==> config.mk <==
export PLATFORM = asap7
export DESIGN_NAME = text_pixel_serializer
export DESIGN_NICKNAME = d
export VERILOG_FILES = /design/src/rtl/text_pixel_serializer.sv
export SDC_FILE = /design/constraint.sdc
export NUM_CORES = 1
export LEC_CHECK = 0
export BUFFER_PORTS_ARGS = -buffer_cell BUFx2_ASAP7_75t_R
export CORE_MARGIN = 1.5
export CORE_UTILIZATION = 40
export CORNER = TC
export CTS_CLUSTER_SIZE = 24
export DETAILED_ROUTE_END_ITERATION = 7
export SYNTH_ARGS = -nofsm -noshare
export SYNTH_HDL_FRONTEND = slang
export SYNTH_SLANG_ARGS = --single-unit
==> constraint.sdc <==
# times in ps, capacitances in fF
create_clock -name clk -period 230 [get_ports clk]
set_input_delay 0 -clock clk [delete_from_list [all_inputs] [get_ports clk]]
set_output_delay 0 -clock clk [all_outputs]
set_load 0.5 [all_outputs]
==> src/rtl/text_pixel_serializer.sv <==
// Serialises 8-pixel character rows into one pixel per strobe,
// driving the generator handshakes and prefetching one byte ahead.
module text_pixel_serializer #(
  parameter int unsigned FETCH_LATENCY = 4,
  parameter logic [23:0] FG_COLOR      = 24'hFFFFFF,
  parameter logic [23:0] BG_COLOR      = 24'h000000
) (
  input  logic        clk,
  input  logic        reset,
  input  logic        frame_start,
  input  logic        pixel_en,
  input  logic [7:0]  cur_pixels,
  output logic        toggle_restart,
  output logic        toggle_next,
  output logic        pixel_valid,
  output logic        pixel_on,
  output logic [23:0] pixel_rgb,
  output logic        ready,
  output logic        underrun
);

  typedef enum logic [1:0] {
    IDLE,
    FILL0,
    FILL1,
    RUN
  } state_t;

  localparam logic [3:0] LAT = 4'(FETCH_LATENCY);

  state_t      state_q, state_d;
  logic [3:0]  cnt_q, cnt_d;
  logic [7:0]  shift_q, shift_d;
  logic [7:0]  hold_q, hold_d;
  logic        hold_full_q, hold_full_d;
  logic [2:0]  bitcnt_q, bitcnt_d;
  logic        ready_q, ready_d;
  logic        underrun_q, underrun_d;
  logic        tog_restart_q, tog_restart_d;
  logic        tog_next_q, tog_next_d;
  logic        pix_valid_q, pix_valid_d;
  logic        pix_on_q, pix_on_d;
  logic [23:0] pix_rgb_q, pix_rgb_d;

  logic        capture;
  logic        bypass;

  // Next-state, fetch sequencing and pixel output decode.
  always_comb begin
    state_d       = state_q;
    cnt_d         = (cnt_q != 4'd0) ? cnt_q - 4'd1 : 4'd0;
    shift_d       = shift_q;
    hold_d        = hold_q;
    hold_full_d   = hold_full_q;
    bitcnt_d      = bitcnt_q;
    ready_d       = ready_q;
    underrun_d    = underrun_q;
    tog_restart_d = tog_restart_q;
    tog_next_d    = tog_next_q;
    pix_valid_d   = pixel_en;
    pix_on_d      = 1'b0;
    capture       = (cnt_q == 4'd1);
    bypass        = 1'b0;

    if (frame_start) begin
      tog_restart_d = ~tog_restart_q;
      shift_d       = 8'h00;
      hold_d        = 8'h00;
      hold_full_d   = 1'b0;
      bitcnt_d      = 3'd0;
      ready_d       = 1'b0;
      underrun_d    = 1'b0;
      cnt_d         = LAT;
      state_d       = FILL0;
    end else begin
      unique case (state_q)
        IDLE: begin
        end
        FILL0: begin
          if (pixel_en) underrun_d = 1'b1;
          if (capture) begin
            shift_d    = cur_pixels;
            bitcnt_d   = 3'd0;
            tog_next_d = ~tog_next_q;
            cnt_d      = LAT;
            state_d    = FILL1;
          end
        end
        FILL1: begin
          if (pixel_en) underrun_d = 1'b1;
          if (capture) begin
            hold_d      = cur_pixels;
            hold_full_d = 1'b1;
            ready_d     = 1'b1;
            state_d     = RUN;
          end
        end
        RUN: begin
          if (pixel_en) begin
            pix_on_d = shift_q[7];
            shift_d  = {shift_q[6:0], 1'b0};
            bitcnt_d = bitcnt_q + 3'd1;
            if (bitcnt_q == 3'd7) begin
              if (hold_full_q) begin
                shift_d     = hold_q;
                hold_full_d = 1'b0;
                tog_next_d  = ~tog_next_q;
                cnt_d       = LAT;
              end else if (capture) begin
                // Byte lands exactly when needed: skip the hold stage.
                bypass     = 1'b1;
                shift_d    = cur_pixels;
                tog_next_d = ~tog_next_q;
                cnt_d      = LAT;
              end else begin
                // Fetch still pending; blank this character.
                shift_d    = 8'h00;
                underrun_d = 1'b1;
              end
            end
          end
          if (capture && !bypass) begin
            hold_d      = cur_pixels;
            hold_full_d = 1'b1;
          end
        end
        default: begin
          state_d = IDLE;
        end
      endcase
    end

    if (!pix_valid_d)  pix_rgb_d = 24'h000000;
    else if (pix_on_d) pix_rgb_d = FG_COLOR;
    else               pix_rgb_d = BG_COLOR;
  end

  // State and output registers, cleared asynchronously.
  always_ff @(posedge clk or posedge reset) begin
    if (reset) begin
      state_q       <= IDLE;
      cnt_q         <= 4'd0;
      shift_q       <= 8'h00;
      hold_q        <= 8'h00;
      hold_full_q   <= 1'b0;
      bitcnt_q      <= 3'd0;
      ready_q       <= 1'b0;
      underrun_q    <= 1'b0;
      tog_restart_q <= 1'b0;
      tog_next_q    <= 1'b0;
      pix_valid_q   <= 1'b0;
      pix_on_q      <= 1'b0;
      pix_rgb_q     <= 24'h000000;
    end else begin
      state_q       <= state_d;
      cnt_q         <= cnt_d;
      shift_q       <= shift_d;
      hold_q        <= hold_d;
      hold_full_q   <= hold_full_d;
      bitcnt_q      <= bitcnt_d;
      ready_q       <= ready_d;
      underrun_q    <= underrun_d;
      tog_restart_q <= tog_restart_d;
      tog_next_q    <= tog_next_d;
      pix_valid_q   <= pix_valid_d;
      pix_on_q      <= pix_on_d;
      pix_rgb_q     <= pix_rgb_d;
    end
  end

  assign toggle_restart = tog_restart_q;
  assign toggle_next    = tog_next_q;
  assign pixel_valid    = pix_valid_q;
  assign pixel_on       = pix_on_q;
  assign pixel_rgb      = pix_rgb_q;
  assign ready          = ready_q;
  assign underrun       = underrun_q;

endmodule
==> asap7_excerpts/config.mk <==
# From asap7/config.mk (excerpt)
# A value set with ?= is a default, which the design's own settings replace.
export DONT_USE_CELLS          = *x1p*_ASAP7* *xp*_ASAP7*
export DONT_USE_CELLS          += SDF* ICG*
export IO_PLACER_H             ?= M4
export IO_PLACER_V             ?= M5
export MIN_ROUTING_LAYER       ?= M2
export MIN_CLK_ROUTING_LAYER   ?= M4
export MAX_ROUTING_LAYER       ?= M7
==> asap7_excerpts/tech.lef <==
# From asap7/lef/asap7_tech_1x_201209.lef (excerpt)
LAYER M1
  TYPE ROUTING ;
  DIRECTION VERTICAL ;
  PITCH 0.036 ;
  WIDTH 0.018 ;
END M1
LAYER M2
  TYPE ROUTING ;
  DIRECTION HORIZONTAL ;
  WIDTH 0.018 ;
  PITCH 0.045 0.036 ;
END M2
LAYER M3
  TYPE ROUTING ;
  DIRECTION VERTICAL ;
  PITCH 0.036 ;
  WIDTH 0.018 ;
END M3
LAYER M4
  TYPE ROUTING ;
  DIRECTION HORIZONTAL ;
  PITCH 0.048 ;
  WIDTH 0.024 ;
END M4
LAYER M5
  TYPE ROUTING ;
  DIRECTION VERTICAL ;
  PITCH 0.048 ;
  WIDTH 0.024 ;
END M5
LAYER M6
  TYPE ROUTING ;
  DIRECTION HORIZONTAL ;
  PITCH 0.064 ;
  WIDTH 0.032 ;
END M6
LAYER M7
  TYPE ROUTING ;
  DIRECTION VERTICAL ;
  PITCH 0.064 ;
  WIDTH 0.032 ;
  TYPE ROUTING ;
  DIRECTION VERTICAL ;
END M7
# From asap7/lef/asap7sc7p5t_28_R_1x_220121a.lef (excerpt)
SITE asap7sc7p5t
  CLASS CORE ;
  SIZE 0.054 BY 0.270 ;
END asap7sc7p5t
==> asap7_excerpts/setRC.tcl <==
# From asap7/setRC.tcl (excerpt)
# kohm/um and fF/um, for estimates until the routed wires are extracted.
set_layer_rc -layer M2 -resistance 4.62311E-02 -capacitance 1.84542E-01
set_layer_rc -layer M3 -resistance 3.63251E-02 -capacitance 1.53955E-01
set_layer_rc -layer M4 -resistance 2.03083E-02 -capacitance 1.89434E-01
set_layer_rc -layer M5 -resistance 1.93005E-02 -capacitance 1.71593E-01
set_layer_rc -layer M6 -resistance 1.18619E-02 -capacitance 1.76146E-01
set_layer_rc -layer M7 -resistance 1.25311E-02 -capacitance 1.47030E-01
set_wire_rc -signal -resistance 3.23151E-02 -capacitance 1.73323E-01
set_wire_rc -clock -resistance 5.13971E-02 -capacitance 1.44549E-01
==> asap7_excerpts/cells.lib <==
/* Excerpt of the cell library that the flow read, with its values unchanged. Cells: for some kinds
   of gate, the type with the most total area after synthesis of the first run. It also covers part
   of the worst setup path after layout of the first run. Delay tables are given for some arcs of
   that path. All files have the units and conditions of the first. Everything else is left out. */
/* asap7/lib/NLDM/asap7sc7p5t_AO_RVT_TT_nldm_211120.lib.gz */
library (asap7sc7p5t_AO_RVT_TT_nldm_211120) {
  delay_model : table_lookup;
  capacitive_load_unit (1,ff);
  leakage_power_unit : "1pW";
  time_unit : "1ps";
  voltage_unit : "1V";
  nom_temperature : 25;
  nom_voltage : 0.7;
  operating_conditions (PVT_0P7V_25C) {
    process : 1;
    temperature : 25;
    voltage : 0.7;
  }
  cell (AO21x1_ASAP7_75t_R) {
    area : 0.08748;
    leakage_power () {
      value : 121.333;
    }
    pin (Y) {
      direction : output;
      function : "(A1 * A2) + (B)";
    }
    pin (A1) {
      direction : input;
      capacitance : 0.556025;
    }
    pin (A2) {
      direction : input;
      capacitance : 0.57002;
    }
    pin (B) {
      direction : input;
      capacitance : 0.570737;
    }
  }
}
/* asap7/lib/NLDM/asap7sc7p5t_INVBUF_RVT_TT_nldm_220122.lib.gz */
library (asap7sc7p5t_INVBUF_RVT_TT_nldm_211120) {
  lu_table_template (delay_template_7x7_x1) {
    variable_1 : input_net_transition;
    variable_2 : total_output_net_capacitance;
  }
  cell (BUFx2_ASAP7_75t_R) {
    area : 0.0729;
    leakage_power () {
      value : 136.426;
    }
    pin (Y) {
      direction : output;
      function : "A";
    }
    pin (A) {
      direction : input;
      capacitance : 0.534279;
    }
  }
  cell (BUFx3_ASAP7_75t_R) {
    area : 0.08748;
    pin (Y) {
      direction : output;
      function : "A";
      timing () {
        related_pin : "A";
        timing_sense : positive_unate;
        timing_type : combinational;
        cell_fall (delay_template_7x7_x1) {
          index_1 ("5, 10, 20, 40, 80, 160, 320");
          index_2 ("1.44, 2.88, 5.76, 11.52, 23.04, 46.08, 92.16");
          values ( \
            "16.6395, 18.8667, 22.6254, 29.2754, 41.9648, 67.0208, 116.975", \
            "18.3329, 20.5664, 24.3236, 30.9962, 43.6936, 68.7655, 118.733", \
            "22.0225, 24.2364, 27.9728, 34.4761, 47.1618, 72.2073, 122.171", \
            "28.2286, 30.5576, 34.4179, 41.1153, 53.6814, 78.6843, 128.637", \
            "36.802, 39.3076, 43.3931, 50.3196, 63.009, 88.0221, 137.98", \
            "48.5232, 51.374, 55.7983, 62.9923, 75.8811, 100.929, 150.946", \
            "64.3952, 67.6884, 72.6856, 80.5673, 93.6845, 118.575, 168.232" \
          );
        }
      }
    }
    pin (A) {
      direction : input;
      capacitance : 0.62959;
    }
  }
}
/* asap7/lib/NLDM/asap7sc7p5t_SEQ_RVT_TT_nldm_220123.lib */
library (asap7sc7p5t_SEQ_RVT_TT_nldm_220123) {
  lu_table_template (delay_template_7x7) {
    variable_1 : input_net_transition;
    variable_2 : total_output_net_capacitance;
  }
  cell (DFFASRHQNx1_ASAP7_75t_R) {
    area : 0.37908;
    leakage_power () {
      value : 288.555;
    }
    pin (QN) {
      direction : output;
      function : "IQN";
      timing () {
        related_pin : "CLK";
        timing_sense : non_unate;
        timing_type : rising_edge;
        cell_fall (delay_template_7x7) {
          index_1 ("5, 10, 20, 40, 80, 160, 320");
          index_2 ("0.72, 1.44, 2.88, 5.76, 11.52, 23.04, 46.08");
          values ( \
            "52.3163, 58.133, 67.2161, 80.6453, 102.26, 141.037, 216.121", \
            "54.0278, 59.8579, 68.9454, 82.3745, 103.994, 142.767, 217.848", \
            "57.3852, 63.2169, 72.3062, 85.7377, 107.359, 146.133, 221.215", \
            "63.0432, 68.8819, 77.9739, 91.4094, 113.046, 151.79, 226.828", \
            "71.2421, 77.1001, 86.1947, 99.6339, 121.274, 160.028, 235.072", \
            "82.509, 88.3227, 97.4044, 110.844, 132.466, 171.227, 246.26", \
            "97.6352, 103.419, 112.47, 125.896, 147.549, 186.348, 261.403" \
          );
        }
      }
    }
    pin (CLK) {
      direction : input;
      capacitance : 0.462899;
    }
    pin (D) {
      direction : input;
      capacitance : 0.561679;
    }
    pin (RESETN) {
      direction : input;
      capacitance : 0.73979;
    }
    pin (SETN) {
      direction : input;
      capacitance : 1.07945;
    }
    ff (IQN,IQNN) {
      clear : "!SETN";
      clocked_on : "CLK";
      next_state : "!D";
      preset : "!RESETN";
    }
  }
}
/* asap7/lib/NLDM/asap7sc7p5t_SIMPLE_RVT_TT_nldm_211120.lib.gz */
library (asap7sc7p5t_SIMPLE_RVT_TT_nldm_211120) {
  lu_table_template (delay_template_7x7_x1) {
    variable_1 : input_net_transition;
    variable_2 : total_output_net_capacitance;
  }
  cell (OR3x1_ASAP7_75t_R) {
    area : 0.08748;
    pin (Y) {
      direction : output;
      function : "(A) + (B) + (C)";
      timing () {
        related_pin : "B";
        timing_sense : positive_unate;
        timing_type : combinational;
        cell_fall (delay_template_7x7_x1) {
          index_1 ("5, 10, 20, 40, 80, 160, 320");
          index_2 ("0.72, 1.44, 2.88, 5.76, 11.52, 23.04, 46.08");
          values ( \
            "27.4302, 31.0292, 36.947, 47.2419, 66.3424, 103.807, 178.462", \
            "28.5706, 32.1562, 38.094, 48.3869, 67.5059, 104.964, 179.622", \
            "30.9661, 34.5532, 40.4876, 50.7821, 69.9154, 107.366, 182.025", \
            "35.4464, 39.0772, 45.0603, 55.3883, 74.5117, 111.955, 186.613", \
            "42.1911, 46.0072, 52.2006, 62.8343, 82.1971, 119.682, 194.327", \
            "52.2049, 56.285, 62.7755, 73.5906, 93.0974, 131.046, 205.641", \
            "67.7803, 72.1708, 79.2073, 90.3937, 110.074, 147.822, 223.104" \
          );
        }
      }
    }
    pin (A) {
      direction : input;
      capacitance : 0.591509;
    }
    pin (B) {
      direction : input;
      capacitance : 0.553062;
    }
    pin (C) {
      direction : input;
      capacitance : 0.553348;
    }
  }
  cell (OR4x1_ASAP7_75t_R) {
    area : 0.10206;
    leakage_power () {
      value : 88.8269;
    }
    pin (Y) {
      direction : output;
      function : "(A) + (B) + (C) + (D)";
    }
    pin (A) {
      direction : input;
      capacitance : 0.596175;
    }
    pin (B) {
      direction : input;
      capacitance : 0.551855;
    }
    pin (C) {
      direction : input;
      capacitance : 0.547777;
    }
    pin (D) {
      direction : input;
      capacitance : 0.567232;
    }
  }
}
==> After elaboration in Yosys (flattened, before gate mapping) <==
Index checks and enable logic that the tools add are counted.
{ "word_totals": {"out_inout_bits": 30, "in_bits": 12, "elab_cells": 109, "rom_bits": 0, "register_bits": 56, "memories": 0, "ram_bits": 0, "latch_bits": 0} }
{ "op_classes": {"mul": 0, "n_div": 0, "add_sub_neg": 2, "reduce_logical": 18, "n_shift": 0, "muxes": 56, "n_bitwise": 3, "n_eq_ne": 17, "order_cmp": 0} }
{ "op_table": {"columns": ["operator", "count"], "rows": [
  ["8-bit 2-to-1 mux", 8],
  ["24-bit 2-to-1 mux", 2],
  ["8-bit case mux with 2 select lines", 2],
  ["1-bit 2-to-1 mux", 26],
  ["4-bit 2-to-1 mux", 6],
  ["3-bit != test (second input constant)", 7],
  ["3-bit nonzero test", 4],
  ["3-bit 2-to-1 mux", 3],
  ["3-bit AND reduction", 3],
  ["4-bit != test (second input constant)", 2],
  ["4-bit case mux with 2 select lines", 1],
  ["4-bit AND reduction", 2],
  ["2-bit 2-to-1 mux", 3],
  ["1-bit case mux with 2 select lines", 3],
  ["3-bit case mux with 2 select lines", 1],
  ["6-bit AND reduction", 1],
  ["2-bit nonzero test", 3],
  ["2-bit equality test (second input constant)", 2],
  ["4-bit by 1-bit equality test with 1-bit output (second input constant)", 1],
  ["2-bit != test (second input constant)", 2],
  ["2-bit case mux with 2 select lines", 1],
  ["4-bit nonzero test", 1],
  ["4-bit by 1-bit subtractor with 4-bit output (second input constant)", 1],
  ["3-bit by 1-bit adder with 3-bit output (second input constant)", 1],
  ["other kinds (8)", 10]
]} }

==> Depth between registers and ports, before layout <==
Gate-level depths: netlist of the first run.
{ "logic_depth": {"depth_word": 12, "ltp_mapped": 6} }

==> Least setup slack after synthesis of the first run <==
Ideal clock, no wire load.
{ "synth_timing": {"path_kind": "register to register", "startpoint": "register bitcnt_q[1]", "endpoint": "register shift_q[1]", "path_buffers": 1, "stages_incl_launch_ff": 6, "setup_slack_ps": -17.4, "t_arrival_ps": 219.5, "period_less_slack_ps": 247.4, "path_cell_list": "DFFASRHQNx1 NOR3x1 BUFx2 OR3x1 OA211x2 AOI22x1"} }
{ "synth_via": {"elab_chain_cells": 5} }
{ "synth_rtl": {"columns": ["element", "line", "rtl"], "rows": [
  ["from (decl)", "36", "logic [2:0] bitcnt_q, bitcnt_d;"],
  ["from (signal assigned)", "160", "bitcnt_q <= bitcnt_d;"],
  ["3-bit equality test", "103", "if (bitcnt_q == 3'd7) begin"],
  ["8-bit 2-to-1 mux", "103", null],
  ["8-bit 2-to-1 mux", "99", "if (pixel_en) begin"],
  ["8-bit case mux with 2 select lines", "76", "unique case (state_q)"],
  ["8-bit 2-to-1 mux", "65", "if (frame_start) begin"],
  ["to (signal assigned)", "157", "shift_q <= shift_d;"],
  ["to (decl)", "33", "logic [7:0] shift_q, shift_d;"]
]} }
Every way passes these cells. The select of a mux whose other input is x is not followed.
A chain may end at the register's enable or synchronous reset.

==> Worst setup path in the final report of the first run <==
{ "layout_timing": {"startpoint": "register state_q[0]", "endpoint": "register shift_q[6]"} }
{ "layout_via": {"elab_chain_cells": 3} }
{ "layout_rtl": {"columns": ["element", "line", "rtl"], "rows": [
  ["from (decl)", "31", "state_t state_q, state_d;"],
  ["from (signal assigned)", "155", "state_q <= state_d;"],
  ["2-bit equality test or 2-bit by 1-bit equality test with 1-bit output (tied branches)", "76", null],
  ["3-bit != test (no line) (tied with other cells)", null, null],
  ["3-bit AND reduction (no line) or 8-bit 2-to-1 mux (tied branches)", null, null]
]} }
Several ways; a longest one is shown, not always the timed one.

==> The excerpt's cells in the synthesized netlist of the first run <==
{ "synth_cells_by_type": {"columns": ["lib_cell", "count", "area_um2"], "rows": [
  ["DFFASRHQNx1", 32, 12.131],
  ["BUFx2", 37, 2.697],
  ["OR4x1", 19, 1.939],
  ["OR3x1", 18, 1.575],
  ["AO21x1", 17, 1.487],
  ["BUFx3", 1, 0.087],
  ["types not in the excerpt (26)", 114, 11.212],
  ["all cells", 238, 31.128]
]} }

==> Worst setup path after layout of the first run, arc by arc <==
With extracted wires. A load is pins plus wire; the timer also models wire resistance, so a delay can differ from the table's value at that load.
{ "layout_launch": {"path_kind": "register to register", "launch_clock_arrival_ps": 49.9} }
{ "layout_path_arcs": {"columns": ["lib_cell", "pins", "edges", "input_wire_delay_ps", "input_transition_ps", "fanout", "output_load_fF", "cell_delay_ps"], "rows": [
  ["DFFASRHQNx1", "CLK to QN", "rise to fall", 0.0, 29.1, 3, 2.75, 74.0],
  ["OR3x1", "B to Y", "fall to fall", 0.2, 37.5, 2, 1.56, 38.9],
  ["BUFx3", "A to Y", "fall to fall", 0.2, 18.3, 7, 5.01, 25.9],
  ["OR3x1", "B to Y", "fall to fall", 0.6, 17.1, 1, 0.64, 29.9],
  ["OA211x2", "B to Y", "fall to fall", 0.1, 11.7, 1, 1.22, 36.7],
  ["AOI22x1", "B2 to Y", "fall to rise", 0.1, 14.5, 1, 0.60, 14.0]
]} }
{ "layout_capture": {"t_arrival_ps": 270.6, "t_required_ps": 261.2, "setup_slack_ps": -9.4} }

==> results of run 1 <==
[how the worst min path moves through the flow]
stage | startpoint | to | slack [ps] | cells after the start
finish | cur_pixels[0] | hold_q[0] | -0.2 | 5
floorplan | pixel_en | pixel_valid | -10 | 0
detailed placement | pixel_en | pixel_valid | 35 | 2
global route | cur_pixels[3] | hold_q[3] | 0.4 | 5
global placement | pixel_en | pixel_valid | 35 | 2
CTS | cur_pixels[0] | hold_q[0] | 0.2 | 5
[routing by layer]
metal  part of all wire  up-vias  global-route usage  wire length, µm
M6                    0        0                   0                0
M7                    0        -                   0                0
M5                0.032        0              0.0182               20
M2                 0.39     1318               0.126              247
M4                0.070       35              0.0162               44
M3                 0.50       98               0.110              315
M1                    -      937                   -                -
[Yosys cell counts, types with 2 or more instances]
master / count
AOI22x1: 9
OR3x1: 18
OA21x2: 7
OAI22x1: 2
AOI21x1: 3
BUFx2: 37
XNOR2x2: 2
NOR2x2: 2
DFFASRHQNx1: 32
OR2x2: 15
OR4x1: 19
NOR2x1: 6
OAI21x1: 9
AND4x1: 4
NAND2x1: 2
AND3x1: 6
INVx1: 25
INVx2: 2
AO21x1: 17
OA211x2: 6
BUFx6f: 4
[cell type report]
class | instances | share of cell area
well taps | 64 | 0.0475
multi-input cells | 136 | 0.370
flip-flops and latches | 32 | 0.309
clock buffers | 7 | 0.0182
tie cells | 32 | 0.0356
repair buffers | 90 | 0.189
inverters | 27 | 0.0316
[timing repair]
action	CTS	global route
endpoints found under the setup margin	22	39
hold endpoints to repair	45	1
setup buffers	2	1
hold buffers	16	1
resized for setup	3	6
pin swaps	1	13
[power by group]
group	total (mW)	switching, mW	internal [mW]
clock	0.106	0.0546	0.0512
sequential	0.155	0.0146	0.141
combinational	0.147	0.0723	0.0748
total	0.408	0.141	0.267
[state kept, by name, indices dropped and copies added (netlist names)]
register / cells
bitcnt_q: 3
cnt_q: 4
hold_full_q: 1
hold_q: 8
pixel_on: 1
pixel_valid: 1
ready: 1
shift_q: 8
state_q: 2
toggle_next: 1
toggle_restart: 1
underrun: 1
[metrics by stage]
step	cell area [µm²]	utilization	cells
after global placement	36.7	0.483	361
final	39.3	0.516	388
after CTS	38.9	0.511	386
after global routing	39.3	0.516	388
after detailed placement	36.7	0.483	361
after floorplan	32.5	-	269
[critical path, delay by kind of cell, from the launching register on]
kind | cells | cell delay, ps
flops | 1 | 74
buf+inv | 1 | 26
compound gates | 2 | 51
simple gates | 2 | 69
[placed cells by master, fill, tap and decap left out, types with 6 or more instances in the layout]
cell type	netlist	final
AOI22x1	9	9
OR3x1	18	18
DFFASRHQNx1	32	32
BUFx3	1	25
INVx1	25	23
OA21x2	7	7
OR2x2	15	15
BUFx2	37	63
AO21x1	17	17
BUFx6f	4	6
OR4x1	19	18
OA211x2	6	6
TIEHIx1	1	32
AND3x1	6	6
OAI21x1	9	9
[cell families after synthesis]
family,Yosys count,share of synthesized area
buffers and inverters,69,0.147
and+or+nand+nor,77,0.240
AOI/OAI and AO/OA,57,0.211
DFF,32,0.390
other,1,0.00141
xor gates and xnor gates,2,0.0103
==> flow_summary_export.csv, run 1 <==
group,metric,value,unit
worst_setup_path,worstSetupStartpointType,"register",
sta,rsz0062_at_grt,"yes",
floorplanning,dieArea,140,µm²
cts,clock_path_buffers,2,
global_route,grt_pass1_vias,2205,
power_and_ir_drop,p_leak,32.6,nW
power_and_ir_drop,powerDensity,10400,nW/µm²
sta,fmax,4180,MHz
floorplanning,rows,32,
worst_setup_path,r2r.worst_path.cells,5,
cts,clk_latency,51,ps
route,wl_per_cell,1.62,µm
synth,syn_inst,238,
route,via_per_inst,6.15,
cts,cts_tree,"done",
worst_setup_path,path_common_cell,"OR3x1",
synth,async_flop_share,1.00,
synth,yosys.area.top_type,"DFFASRHQNx1",
worst_setup_path,slowest_stage,"DFFASRHQNx1",
global_route,grt_pass1_wl,1010,µm
floorplanning,boundaryPins,42,
sta,slew_headroom,0.690,
hold_path,hold_class,"input pin to register",
cells_and_area,seq_area,12.1,µm²
global_route,grt.total_usage,0.0552,
worst_setup_path,required,261,ps
cts,cts.sinks,32,
route,dr.pass1.iters,4,
synth,syn-cell-area,31.1,µm²
route,post-route-drc-count,0,
worst_setup_path,end_kind,"register",
sta,hold_viol,1,
synth,synth_seq_area_share,0.390,
sta,fin_skew,4.24,ps
outcome,outcome,"finished, violations left",
global_route,grt_overflow_total,0,
worst_setup_path,r2r_end,"shift_q[6]",
sta,tightest_slew,99.1,ps
synth,synth_ff_type,"DFFASRHQNx1",
synth,yosysUniqueCellTypes,32,
cells_and_area,layout-drive-gt1-share,0.432,
placed_design,routabilityCongestion,0.517,
synth,ys_seq_elements,32,
sta,fin_ws,-9.41,ps
worst_setup_path,arrival,271,ps
run,max-cap-violations,0,
synth,syn_area_per_cell,0.131,µm²
cells_and_area,nets,336,
cts,cts_made_buffers,5,
placed_design,hpwl,471,µm
worst_setup_path,reg2reg_slack,-9,ps
route,drt-total-wl,627,µm
sta,setup_tns,-54.6,ps
sta,setup-violations-final,8,
cells_and_area,syn2layout_area_growth,26.2,%
global_route,grt_max_degree,35,
cells_and_area,antenna_cells,0,
route,drt_iter0_markers,43,
synth,yosysWarnings,1,
placed_design,port_buffers,41,
cts,clk_pin_slew,31,ps
route,ant_nets,0,
worst_setup_path,path_cells,"OR3x1, BUFx3, OR3x1, OA211x2, AOI22x1",
sta,final_max_slew_viol_count,0,
outcome,violations,"negative hold slack, negative setup slack",
sta,hold_slack,-0.165,ps
worst_setup_path,cpPeakStageDelay,74,ps
synth,ys_top_cells_by_area,"DFFASRHQNx1, BUFx2, OR4x1, OR3x1, AO21x1",
cells_and_area,num-fill-cells,411,
synth,synth_top_area_share,0.390,
route,vias,2388,
floorplanning,die_y,11.8,µm
cts,htree_levels,2,
power_and_ir_drop,vdd_drop_max,3230,µV
floorplanning,start_util,0.409,
worst_setup_path,rr_startpoint,"state_q[0]",
cells_and_area,multiInputGateArea,14.5,µm²
sta,period_needed,239,ps
floorplanning,die_w,11.8,µm
worst_setup_path,cp-endpoint,"shift_q[6]",
cts,cts-root-buf,"BUFx2",
power_and_ir_drop,p_total,408,µW
worst_setup_path,startpoint,"state_q[0]",
placed_design,post-place-ws,-9.63,ps
worst_setup_path,critical_path_class,"register to register",
worst_setup_path,critPathMaxFanout,7,
sta,fin_crit_sh,1.04,
floorplanning,core_area,76.0,µm²
No activity file was read; power rests on OpenSTA's default activity.
==> run 2, diff against run 1 <==
- ABC_AREA: unset -> 1
==> flow_summary_export.csv, run 2 <==
group,metric,value,unit
cells_and_area,antenna_cells,0,
worst_setup_path,arrival,289,ps
global_route,gr-usage-m2,0.129,
cts,cts_made_buffers,5,
cells_and_area,postLayoutCellArea,43.8,µm²
cells_and_area,final_cell_mix,"BUFx2, BUFx3, DFFASRHQNx1, TIEHIx1, NAND2x1",
global_route,grt_max_degree,33,
global_route,top_usage_layer,"M3",
synth,async_flop_share,1.00,
outcome,outcome,"finished, violations left",
cells_and_area,num-fill-cells,450,
power_and_ir_drop,p_leak,36.4,nW
floorplanning,start_util,0.416,
hold_path,hold_class,"input pin to register",
worst_setup_path,worstSetupStartpointType,"register",
worst_setup_path,r2r_end,"shift_q[0]",
global_route,grt_overflow_total,0,
floorplanning,core_area,77.0,µm²
global_route,m3_usage,0.130,
synth,synth_seq_area_share,0.378,
global_route,grtUsagem4,0.0160,
cells_and_area,syn2layout_area_growth,36.6,%
route,drt_iter0_markers,39,
cts,clk_latency,53,ps
sta,fin_ws,-25.5,ps
outcome,violations,"negative setup slack",
worst_setup_path,end_kind,"register",
sta,setup-violations-final,23,
global_route,grt_pass1_vias,2304,
synth,syn-cell-area,32.1,µm²
sta,rsz0062_at_grt,"yes",
cells_and_area,nets,381,
sta,fin_crit_sh,1.11,
worst_setup_path,rr_startpoint,"cnt_q[1]",
synth,syn_area_per_cell,0.131,µm²
route,dr.pass1.iters,3,
sta,period_needed,256,ps
worst_setup_path,critPathMaxFanout,7,
route,wl_per_cell,1.54,µm
cells_and_area,layout-drive-gt1-share,0.459,
synth,syn_inst,244,
power_and_ir_drop,vdd_drop_max,5310,µV
synth,synth_ff_type,"DFFASRHQNx1",
placed_design,post-place-ws,-20.9,ps
placed_design,port_buffers,41,
worst_setup_path,required,264,ps
worst_setup_path,critical_path_class,"register to register",
floorplanning,boundaryPins,42,
synth,yosys-top-cells-count,"DFFASRHQNx1, NAND2x1, BUFx2",
route,drt-total-wl,669,µm
route,post-route-drc-count,0,
worst_setup_path,reg2reg_slack,-26,ps
cells_and_area,final_common_cell,"BUFx2",
sta,slew_headroom,0.689,
power_and_ir_drop,p_total,864,µW
synth,ys_seq_elements,32,
sta,fmax,3910,MHz
route,via_per_inst,5.53,
synth,yosys.area.top_type,"DFFASRHQNx1",
global_route,grt.total_usage,0.0598,
floorplanning,die_y,12.0,µm
cts,clk_pin_slew,35,ps
synth,yosysUniqueCellTypes,27,
sta,hold_slack,3.23,ps
placed_design,routabilityCongestion,0.540,
synth,synth_top_area_share,0.378,
floorplanning,dieArea,143,µm²
cts,htree_levels,2,
floorplanning,die_w,12.0,µm
cts,cts-root-buf,"BUFx2",
power_and_ir_drop,powerDensity,19700,nW/µm²
floorplanning,rows,32,
synth,yosysMostFrequentCell,"DFFASRHQNx1",
sta,tightest_slew,99.6,ps
worst_setup_path,r2r.worst_path.cells,9,
placed_design,placedInstanceArea,39.5,µm²
placed_design,hpwl,503,µm
cts,clock_path_buffers,2,
route,ant_nets,0,
global_route,grt_pass1_wl,1080,µm
worst_setup_path,startpoint,"cnt_q[1]",
route,vias,2398,
sta,fin_skew,5.50,ps
cells_and_area,reg_top3,"hold_q (8), shift_q (8), cnt_q (4)",
sta,hold_viol,0,
synth,ys_top_cells_by_area,"DFFASRHQNx1, AOI21x1, NAND2x1, OAI21x1, BUFx2",
run,max-cap-violations,0,
cts,cts.sinks,32,
worst_setup_path,cp-endpoint,"shift_q[0]",
synth,yosysWarnings,1,
cts,cts_tree,"done",
sta,final_max_slew_viol_count,0,
==> run 2: changes by cell type after synthesis, sizes merged, moves of 3 or more <==
cell | previous run | this run
AND3 | 7 | 2
INV | 27 | 30
OR4 | 19 | 0
OR2 | 15 | 0
AOI22 | 9 | 0
OR3 | 18 | 2
NAND3 | 1 | 6
AOI21 | 3 | 24
AND2 | 1 | 13
OAI21 | 9 | 21
BUF | 42 | 30
NOR2 | 8 | 18
OA211 | 6 | 0
NAND2 | 2 | 34
==> run 2: per-stage QoR <==
step	TNS (ps)	cells	util
after global routing	-606	434	0.569
after floorplan	-847	275	-
final	-431	434	0.569
after detailed placement	-342	389	0.513
after CTS	-336	431	0.559
after global placement	-308	389	0.513
==> run 2: per-layer routing <==
layer,share of wire,wire length (µm),vias up
M1,-,-,976
M2,0.39,262,1306
M3,0.51,344,86
M4,0.052,35,30
M5,0.039,26,0
M6,0,0,0
M7,0,0,-
==> run 2: worst min path at each step <==
| stage | from | end | cells after the start | slack, ps |
|---|---|---|---|---|
| floorplan | pixel_en | pixel_valid | 0 | -10 |
| global placement | pixel_en | pixel_valid | 1 | 14 |
| detailed placement | pixel_en | pixel_valid | 1 | 14 |
| CTS | cur_pixels[3] | hold_q[3] | 5 | 0.3 |
| global route | cur_pixels[0] | hold_q[0] | 5 | 0.2 |
| finish | cur_pixels[0] | hold_q[0] | 5 | 3 |
==> run 2: what timing repair did <==
action,in CTS,in global routing
hold buffers,26,0
setup endpoints to repair,23,49
gates resized for setup,5,12
gates cloned,1,1
pin swaps,6,15
setup buffers,7,3
endpoints found under the hold margin,60,0
==> run 2: cell type report <==
type,instances,area [µm²],area share
clock buffer,6,0.569,0.0130
clock inverter,2,0.160,0.00366
inverter,30,1.57,0.0360
multi-input combinational,151,16.4,0.375
sequential,32,12.1,0.277
tap,64,1.87,0.0426
tie,32,1.40,0.0320
timing repair buffer,117,9.67,0.221
==> run 2: cells by family (layout without fill, tap and decap cells) <==
| logic type | after synthesis | in the layout | synth area share |
|---|---|---|---|
| xor gates and xnor gates | 4 | 4 | 0.0200 |
| other | 1 | 32 | 0.00136 |
| and+or+nand+nor | 78 | 78 | 0.241 |
| buffers and inverters | 60 | 155 | 0.124 |
| AOI/OAI and AO/OA | 69 | 69 | 0.236 |
| DFF | 32 | 32 | 0.378 |
==> run 2: power by group <==
| part | internal (mW) | total, mW | switching (mW) |
|---|---|---|---|
| registers | 0.228 | 0.276 | 0.0487 |
| clock network | 0.0442 | 0.106 | 0.0618 |
| logic | 0.235 | 0.482 | 0.246 |
==> run 2: critical path, stage by stage (launching register included) <==
cell and delay, ps:
DFFASRHQNx1 65, INVx1 13, NOR2x1 15, BUFx3 21, AOI21x1 15, OAI21x1 26
NAND2x2 21, BUFx6f 26, AND2x2 21, AOI21x1 12
==> run 3, diff against run 2 <==
- CAP_MARGIN: unset -> 40
- clock period: 230 -> 250 ps (I/O delays scaled with it)
==> flow_summary_export.csv, run 3 (synthesis gave the netlist of run 2 again) <==
group,metric,value,unit
worst_setup_path,r2r_end,"hold_q[7]",
cts,clk_pin_slew,31,ps
sta,setup-violations-final,0,
cells_and_area,nets,362,
global_route,grt_max_degree,33,
cells_and_area,antenna_cells,0,
worst_setup_path,critPathMaxFanout,8,
floorplanning,die_y,12.0,µm
floorplanning,core_area,77.0,µm²
worst_setup_path,worstSetupStartpointType,"register",
power_and_ir_drop,powerDensity,17800,nW/µm²
worst_setup_path,reg2reg_slack,4,ps
floorplanning,rows,32,
sta,fin_crit_sh,0.985,
cts,clk_latency,52,ps
cells_and_area,final_cell_mix,"BUFx2, DFFASRHQNx1, TIEHIx1",
route,wl_per_cell,1.56,µm
route,drt-total-wl,646,µm
cells_and_area,fin_util,0.542,
worst_setup_path,arrival,279,ps
sta,fin_ws,3.70,ps
cells_and_area,final_common_cell,"BUFx2",
route,vias,2376,
cts,htree_levels,2,
route,ant_nets,0,
worst_setup_path,path_cells,"BUFx3, OA21x2, OAI21x1, OAI21x1, BUFx4f, OAI21x1",
run,max-cap-violations,0,
sta,slew_headroom,0.580,
sta,tightest_slew,134,ps
cells_and_area,fin_cells,415,
sta,final_max_slew_viol_count,0,
sta,rsz0062_at_grt,"yes",
global_route,grt_pass1_wl,1040,µm
hold_path,hold_start,"cur_pixels[3]",
cts,clock_path_buffers,2,
worst_setup_path,cpPeakStageDelay,81,ps
hold_path,min_to,"hold_q[3]",
global_route,grt.total_usage,0.0571,
cells_and_area,syn2layout_area_growth,30.1,%
cts,cts_tree,"done",
worst_setup_path,cp_top_family,"compound AO/OA/AOI/OAI gates",
global_route,grt_overflow_total,0,
sta,hold_slack,6.25,ps
floorplanning,boundaryPins,42,
cells_and_area,reg_top3,"hold_q (8), shift_q (8), cnt_q (4)",
cells_and_area,layout-drive-gt1-share,0.427,
cts,cts.sinks,32,
sta,fmax,4060,MHz
worst_setup_path,rr_startpoint,"state_q[1]",
route,via_per_inst,5.73,
placed_design,placedInstanceArea,38.1,µm²
placed_design,port_buffers,41,
route,post-route-drc-count,0,
cells_and_area,postLayoutCellArea,41.7,µm²
placed_design,dp.cells,375,
worst_setup_path,critical_path_class,"register to register",
route,dr.pass1.iters,3,
worst_setup_path,r2r.worst_path.cells,6,
outcome,outcome,"completed",
floorplanning,start_util,0.416,
placed_design,post-place-ws,-3.37,ps
worst_setup_path,required,283,ps
floorplanning,dieArea,143,µm²
route,drt_iter0_markers,49,
cts,cts-root-buf,"BUFx2",
global_route,grt_pass1_vias,2282,
sta,hold_viol,0,
worst_setup_path,path_common_cell,"OAI21x1",
hold_path,hold_class,"input pin to register",
placed_design,routabilityCongestion,0.542,
worst_setup_path,path_buf_inv,2,
floorplanning,die_w,12.0,µm
power_and_ir_drop,p_leak,32.5,nW
cts,cts_made_buffers,5,
sta,period_needed,246,ps
worst_setup_path,end_kind,"register",
sta,fin_skew,5.35,ps
worst_setup_path,slowest_stage,"DFFASRHQNx1",
hold_path,hold_depth,5,
power_and_ir_drop,vdd_drop_max,4600,µV
placed_design,hpwl,504,µm
run 3: layout make-up:
class	count	area, µm²
sequential	32	12.1
tie	32	1.40
multi-input combinational	151	16.3
tap	64	1.87
clock buffer	8	0.685
inverter	30	1.55
fill	460	35.3
timing repair buffer	98	7.83
run 3: power by group:
part / internal [mW] / switching [mW] / leakage, nW
Combinational: 0.184 / 0.211 / 26.5
Sequential: 0.210 / 0.0461 / 5.29
Clock: 0.0414 / 0.0505 / 0.716
Total: 0.435 / 0.307 / 32.5
run 3: worst max path at each step:
stage,from,endpoint,slack (ps),depth (start not counted)
detailed placement,state_q[1],shift_q[0],-3,7
global route,state_q[1],hold_q[7],-4,6
finish,state_q[1],hold_q[7],4,6
global placement,state_q[1],shift_q[2],-0.6,7
floorplan,state_q[1],hold_q[0],-29,7
CTS,cnt_q[1],toggle_next,0.1,7
run 3: what timing repair did:
item,CTS,global route
hold buffers,23,1
endpoints found under the hold margin,60,1
resized for setup,4,7
setup buffers,3,5
pin swaps,6,6
setup endpoints to repair,7,18
cloned,0,1
run 3: through the flow:
step                      total power [mW]  setup TNS [ps]
after detailed placement             0.626           -14.9
final                                0.742               0
after CTS                            0.732               0
after floorplan                      0.557            -436
after global routing                 0.774           -28.8
after global placement               0.623           -1.54
run 3: worst register-to-register path, stage by stage (launching register included):
cell         delay, ps
DFFASRHQNx1         81
BUFx3               31
OA21x2              28
OAI21x1             20
OAI21x1             22
BUFx4f              31
OAI21x1             16
run 3: metal layers:
layer | wire (µm) | global-route usage | vias to the layer above
M7 | 0 | 0 | -
M5 | 28 | 0.0153 | 0
M3 | 331 | 0.126 | 105
M2 | 244 | 0.116 | 1303
M4 | 41 | 0.0175 | 30
M1 | - | - | 938
M6 | 0 | 0 | 0
